`src/rtl/sipo_deser_pkg.sv`:
```
// ---------------------------------------------------------------------------
// sipo_deser_pkg
// Shared definitions for the serial-to-parallel receiver:
//   - state_e : receive FSM states (HUNT for a start marker, COLLECT bits)
//   - cnt_w() : width of the bit counter for an N-bit word
// ---------------------------------------------------------------------------
package sipo_deser_pkg;

    typedef enum logic {
        HUNT    = 1'b0,
        COLLECT = 1'b1
    } state_e;

    // Counter only has to reach N-1; it wraps to 0 on completion.
    function automatic int cnt_w(input int n);
        return (n <= 2) ? 1 : $clog2(n);
    endfunction

endpackage : sipo_deser_pkg

```
`src/rtl/sipo_deser_if.sv`:
```
// ---------------------------------------------------------------------------
// sipo_deser_if
// Parallel valid/ready word interface between the receiver and downstream.
//   par_out   : assembled word, stable while out_valid=1
//   out_valid : par_out holds an undelivered word
//   out_ready : downstream accepts the word when out_valid && out_ready
// Modports: master = word producer (receiver), slave = word consumer.
// ---------------------------------------------------------------------------
interface sipo_deser_if #(
    parameter int N = 8
);
    logic [N-1:0] par_out;
    logic         out_valid;
    logic         out_ready;

    modport master (output par_out, output out_valid, input out_ready);
    modport slave  (input par_out, input out_valid, output out_ready);

endinterface : sipo_deser_if

```
`src/rtl/sipo_hold_reg.sv`:
```
// ---------------------------------------------------------------------------
// sipo_hold_reg
// One-word valid/ready holding register.
// Ports:
//   clk, reset  : clock, synchronous active-low reset
//   load_req_i  : a completed word is offered this cycle
//   word_i      : the offered word
//   accepted_o  : with load_req_i, 1 = word loaded, 0 = word dropped
//   out_if      : parallel valid/ready interface (master side)
// The register is free when empty or when its word is taken this cycle, so
// a drain and a load may happen on the same edge.
// ---------------------------------------------------------------------------
module sipo_hold_reg #(
    parameter int N = 8
) (
    input  logic            clk,
    input  logic            reset,
    input  logic            load_req_i,
    input  logic [N-1:0]    word_i,
    output logic            accepted_o,
    sipo_deser_if.master    out_if
);

    logic [N-1:0] data_q, data_d;
    logic         valid_q, valid_d;
    logic         take;
    logic         free;

    assign take       = valid_q && out_if.out_ready;
    assign free       = !valid_q || take;
    assign accepted_o = load_req_i && free;

    // NOTE: every signal assigned in always_comb gets a default first so no
    // path leaves it unassigned, which would infer a latch.
    always_comb begin
        data_d  = data_q;
        valid_d = valid_q;
        if (take) begin
            valid_d = 1'b0;          // par_out keeps its last value
        end
        if (accepted_o) begin
            valid_d = 1'b1;
            data_d  = word_i;
        end
    end

    // NOTE: state registers use non-blocking assignments so every flop
    // samples pre-edge values regardless of process ordering.
    always_ff @(posedge clk) begin
        if (!reset) begin
            data_q  <= '0;
            valid_q <= 1'b0;
        end else begin
            data_q  <= data_d;
            valid_q <= valid_d;
        end
    end

    assign out_if.par_out   = data_q;
    assign out_if.out_valid = valid_q;

endmodule : sipo_hold_reg

```
`src/rtl/sipo_deser.sv`:
```
// ---------------------------------------------------------------------------
// sipo_deser
// Serial-to-parallel receiver. A word starts with a bit flagged frame_start,
// collects N bits, and is handed to a one-word holding register presented
// on a valid/ready interface. Overrun and framing errors are sticky.
// Ports:
//   clk, reset   : clock, synchronous active-low reset
//   bit_valid    : data_in / frame_start are sampled this cycle
//   data_in      : serial data bit
//   frame_start  : current bit is the first bit of a word
//   out_if       : par_out / out_valid / out_ready (master side)
//   overrun      : sticky, a completed word was dropped
//   frame_err    : sticky, frame_start arrived mid-word
//   clear_err    : clears both sticky flags (a same-cycle set wins)
// Parameters:
//   N         : word width (>= 2)
//   MSB_FIRST : 1 = first bit lands in par_out[N-1], 0 = in par_out[0]
// ---------------------------------------------------------------------------
module sipo_deser
    import sipo_deser_pkg::*;
#(
    parameter int N         = 8,
    parameter bit MSB_FIRST = 1'b1
) (
    input  logic            clk,
    input  logic            reset,
    input  logic            bit_valid,
    input  logic            data_in,
    input  logic            frame_start,
    sipo_deser_if.master    out_if,
    output logic            overrun,
    output logic            frame_err,
    input  logic            clear_err
);

    localparam int           CW   = cnt_w(N);
    localparam logic [CW-1:0] LAST = CW'(N - 1);

    state_e        state_q, state_d;
    logic [CW-1:0] cnt_q, cnt_d;
    logic [N-1:0]  shift_q, shift_d;
    logic [N-1:0]  shift_in;    // shift_q with data_in shifted in
    logic [N-1:0]  first_word;  // empty register with data_in as bit 0
    logic          overrun_q, frame_err_q;
    logic          load_req;
    logic          accepted;
    logic          fe_set;

    generate
        if (MSB_FIRST) begin : g_msb
            assign shift_in   = {shift_q[N-2:0], data_in};
            assign first_word = {{(N-1){1'b0}}, data_in};
        end else begin : g_lsb
            assign shift_in   = {data_in, shift_q[N-1:1]};
            assign first_word = {data_in, {(N-1){1'b0}}};
        end
    endgenerate

    // Next-state: framing, shifting and word completion.
    always_comb begin
        state_d  = state_q;
        cnt_d    = cnt_q;
        shift_d  = shift_q;
        load_req = 1'b0;
        fe_set   = 1'b0;
        if (bit_valid) begin
            if (frame_start) begin
                // A marker inside a word abandons the partial word.
                fe_set  = (state_q == COLLECT);
                state_d = COLLECT;
                cnt_d   = CW'(1);
                shift_d = first_word;
            end else if (state_q == COLLECT) begin
                shift_d = shift_in;
                if (cnt_q == LAST) begin
                    load_req = 1'b1;
                    state_d  = HUNT;
                    cnt_d    = '0;
                end else begin
                    cnt_d = cnt_q + CW'(1);
                end
            end
        end
    end

    always_ff @(posedge clk) begin
        if (!reset) begin
            state_q     <= HUNT;
            cnt_q       <= '0;
            shift_q     <= '0;
            overrun_q   <= 1'b0;
            frame_err_q <= 1'b0;
        end else begin
            state_q     <= state_d;
            cnt_q       <= cnt_d;
            shift_q     <= shift_d;
            // Set has priority over clear.
            overrun_q   <= (overrun_q && !clear_err) || (load_req && !accepted);
            frame_err_q <= (frame_err_q && !clear_err) || fe_set;
        end
    end

    // The completed word is shift_in, so par_out is valid the edge the
    // last bit is sampled.
    sipo_hold_reg #(.N(N)) u_hold (
        .clk        (clk),
        .reset      (reset),
        .load_req_i (load_req),
        .word_i     (shift_in),
        .accepted_o (accepted),
        .out_if     (out_if)
    );

    assign overrun   = overrun_q;
    assign frame_err = frame_err_q;

endmodule : sipo_deser
```
`src/flat_wrapper.sv`:
```
// flat-port wrapper written by rule: the top's interface ports become plain ports
module sipo_deser_flat import sipo_deser_pkg::*;
#(
    parameter int N         = 8,
    parameter bit MSB_FIRST = 1'b1
)
  (clk, reset, bit_valid, data_in, frame_start, overrun, frame_err, clear_err, out_if_par_out, out_if_out_valid, out_if_out_ready);
  sipo_deser_if #(.N(N)) out_if_i ();
  input  logic clk;
  input  logic reset;
  input  logic bit_valid;
  input  logic data_in;
  input  logic frame_start;
  output logic overrun;
  output logic frame_err;
  input  logic clear_err;
  output wire logic [$bits(out_if_i.par_out)-1:0] out_if_par_out;
  output wire logic [$bits(out_if_i.out_valid)-1:0] out_if_out_valid;
  input wire logic [$bits(out_if_i.out_ready)-1:0] out_if_out_ready;
  assign out_if_par_out = out_if_i.par_out;
  assign out_if_out_valid = out_if_i.out_valid;
  assign out_if_i.out_ready = out_if_out_ready;
  sipo_deser #(.N(N), .MSB_FIRST(MSB_FIRST)) u_core (.clk(clk), .reset(reset), .bit_valid(bit_valid), .data_in(data_in), .frame_start(frame_start), .out_if(out_if_i), .overrun(overrun), .frame_err(frame_err), .clear_err(clear_err));
endmodule
```
`config.mk`:
```
export PLATFORM = ihp-sg13g2
export DESIGN_NAME = sipo_deser_flat
export DESIGN_NICKNAME = d
export VERILOG_FILES = /design/src/rtl/sipo_deser_pkg.sv /design/src/rtl/sipo_deser_if.sv /design/src/rtl/sipo_hold_reg.sv /design/src/rtl/sipo_deser.sv /design/src/flat_wrapper.sv
export SDC_FILE = /design/constraint.sdc
export NUM_CORES = 1
export LEC_CHECK = 0
export ABC_AREA = 1
export BUFFER_PORTS_ARGS = -buffer_cell sg13g2_buf_2
export CAP_MARGIN = 10
export CORE_AREA = 20 20 83 86
export CTS_CLUSTER_SIZE = 7
export DETAILED_ROUTE_END_ITERATION = 12
export DIE_AREA = 0 0 103 106
export PLACE_DENSITY = 0.72
export SYNTH_ARGS = -nofsm -noshare
export SYNTH_HDL_FRONTEND = slang
export SYNTH_HIERARCHICAL = 1
export SYNTH_SLANG_ARGS = --single-unit
```
`constraint.sdc`:
```
create_clock -name clk -period 3.1 [get_ports clk]
set_clock_uncertainty 0.15 [all_clocks]
set_input_delay 0.31 -clock clk [delete_from_list [all_inputs] [get_ports clk]]
set_output_delay 0.31 -clock clk [all_outputs]
set_load 0.05 [all_outputs]
```
==> impl_metrics.ini <==
[critical_path]
path_cells = nand2_1 -> nor2b_1 -> and2_1 -> nand2_2 -> buf_1 -> nand2b_1 -> nor2b_1
cp-end-kind = flip-flop
cp_slowest_cell = dfrbpq_1
worst_ep_arrival_time_ns = 1.24
crit_type = reg -> reg
required_ns = 3.02
path_max_fanout = 7
slowest_delay_ns = 0.24
r2r_start = u_core/cnt_q[0]
critPathLaunch = u_core/cnt_q[0]
start_kind = flip-flop
critPathMostFrequentCell = nor2b_1

[power_and_ir_drop]
peakVddDrop_v = 0.00282
p_leak_uw = 0.0961
power.density_nw_per_um2 = 219

[grt]
grt_busiest_layer = Metal2
first_global_vias = 855
antenna_found_initial = 0
grt_max_degree = 9
metal4_usage = 0
grt_pass1_wl_mm = 5.28
use_metal2 = 0.137
grt-ovfl-total = 0
grtUsageTotal = 0.0454
grtUsagemetal3 = 0.0569

[sta]
drv_fanout = 0
period_share = 0.426
relSlewSlack = 0.930
setup_violations = 0
hold_viol_final = 0
fin_tns_setup_ns = 0
period_needed_ns = 1.32
fmax_ghz = 0.757
rsz0062_at_grt = false
tightestPinTransition_ns = 0.175
slew_viol_final = 0

[logic_synthesis]
synth_compound_area_frac = 0.0672
avgSynthCellArea_um2 = 15.2
synth.distinct_cells = 20
syn_area_um2 = 1920
ys_seq_area_frac = 0.562
yosys.area_share.simple = 0.286
synth_cells = 126
synth_mux_area_frac = 0
synth_comb_area_leader = simple AND/OR/NAND/NOR gates
yosys_warnings = 5
synth_xor_area_frac = 0.00757
ys_ff_latch = 22

[finish]
layout-drive-gt1-share = 0.162
antenna_cells = 0
postLayoutCellArea_um2 = 2290
final_cells = 173
final_cell_mix = nand2_1, buf_2, dfrbpq_1, tiehi, inv_1
final_core_util = 0.606
syn2layout_area_growth_pct = 19.3
final_common_cell = nand2_1
fin_nets = 180

[hold_path]
min-delay-start = data_in
hold_class = in -> reg

[flow_run]
cap_violations = 0

[routing]
drt_iter0_drc = 70
route.detailed.drc = 0
vias = 830
wl_per_cell_um = 18.6
ant_nets = 0
dr.pass1.iters = 4
wl_mm = 3.21
post_drt_via_cell_ratio = 4.80

[clock_network]
cts_made_buffers = 5
cts_buffer_depth = 2
ctsHoldBuffers = 0
ctsResizeCount = 0
clkTransAtPathRegs_ns = 0.07
cts_max_level = 2
postCtsSetupRepairBufs = 0
cts_tree = built
clk_latency_ns = 0.20
clockRootBuffer = buf_2
cts_sinks = 22

[floorplanning]
rows = 16
initial_core_util = 0.508
coreArea_um2 = 3770
ios = 18
chipHeight_um = 106
taps = 0
die_w_um = 103
dieArea_um2 = 10900

[status]
outcome = complete, no violations

[placed_design]
post_dp_cell_area_um2 = 2230
dp.cells = 166
place.port_buffers = 17
hpwl_mm = 2.63
routabilityCongestion = 0.472
cells in the mapped netlist:
| library cell | count | share of area |
|---|---|---|
| nor2b_2 | 1 | 0.0066 |
| a21oi_1 | 12 | 0.057 |
| nor3_1 | 1 | 0.0047 |
| buf_1 | 2 | 0.0076 |
| nand2_2 | 3 | 0.017 |
| inv_4 | 1 | 0.0057 |
| a22oi_1 | 1 | 0.0057 |
| xor2_1 | 1 | 0.0076 |
| inv_2 | 1 | 0.0038 |
| inv_1 | 16 | 0.045 |
| dfrbpq_1 | 22 | 0.56 |
| o21ai_1 | 1 | 0.0047 |
| tiehi | 2 | 0.0076 |
| nand2_1 | 29 | 0.11 |
| nand2b_1 | 8 | 0.038 |
| nor2b_1 | 9 | 0.043 |
| nand3_1 | 10 | 0.047 |
| and2_1 | 1 | 0.0047 |
| nor2_1 | 4 | 0.015 |
| buf_4 | 1 | 0.0076 |
kinds of logic (layout without fill, tap and decap cells):
group | Yosys count | in the layout
other cells | 2 | 22
buf+inv | 21 | 48
xor+xnor | 1 | 1
flops | 22 | 22
compound gates | 14 | 14
simple gates | 66 | 66
stage by stage:
stage | hold slack (ns) | worst slack [ns] | power [µW]
6_report | 0.157 | 1.78 | 501
5_1_grt | 0.132 | 1.67 | 517
4_1_cts | 0.146 | 1.77 | 504
3_5_place_dp | 0.150 | 1.79 | 414
3_3_place_gp | 0.127 | 1.85 | 413
2_1_floorplan | 0.113 | 1.84 | 407
layer usage:
| layer | wire length (µm) | vias to the layer above |
|---|---|---|
| Metal2 | 2010 | 342 |
| Metal3 | 1120 | 12 |
| Metal1 | - | 476 |
| Metal4 | 74 | 0 |
| Metal5 | 0 | - |
sequential cells by signal, indices dropped and copies added (netlist names):
name / count
u_core/overrun: 1
u_core/state_q: 1
u_core/u_hold/out_if.out_valid: 1
u_core/frame_err: 1
u_core/cnt_q: 3
u_core/shift_q: 7
u_core/u_hold/out_if.par_out: 8
report_power, final:
group / switching [µW] / total [µW] / internal, µW
sequential: 1.85 / 386 / 384
combinational: 13.9 / 20.7 / 6.75
clock: 60.1 / 94.4 / 34.2
total: 75.8 / 501 / 425
final timing paths:
| kind | cells past startpoint | slack, ns | to |
|---|---|---|---|
| hold / removal | 3 | 0.16 | u_core/shift_q[0] |
| hold reg to reg | 2 | 0.16 | u_core/overrun |
| setup reg to reg | 7 | 1.78 | u_core/u_hold/out_if.par_out[5] |
| setup / recovery | 7 | 1.78 | u_core/u_hold/out_if.par_out[5] |
worst max-delay path: cells and delay by family, from the launching register on:
kind / cells / cell delay [ns]
buffers and inverters: 1 / 0.14
and+or+nand+nor: 6 / 0.66
DFF: 1 / 0.24
layout make-up:
| class | count | area (µm²) |
|---|---|---|
| fillers | 230 | 1490 |
| flip-flops and latches | 22 | 1080 |
| multi-input cells | 81 | 691 |
| repair buffers | 23 | 198 |
| tie cells | 22 | 160 |
| inverters | 18 | 105 |
| clock buffers | 5 | 45.4 |
| clock inverters | 2 | 10.9 |
No activity file was read; power rests on OpenSTA's default activity.
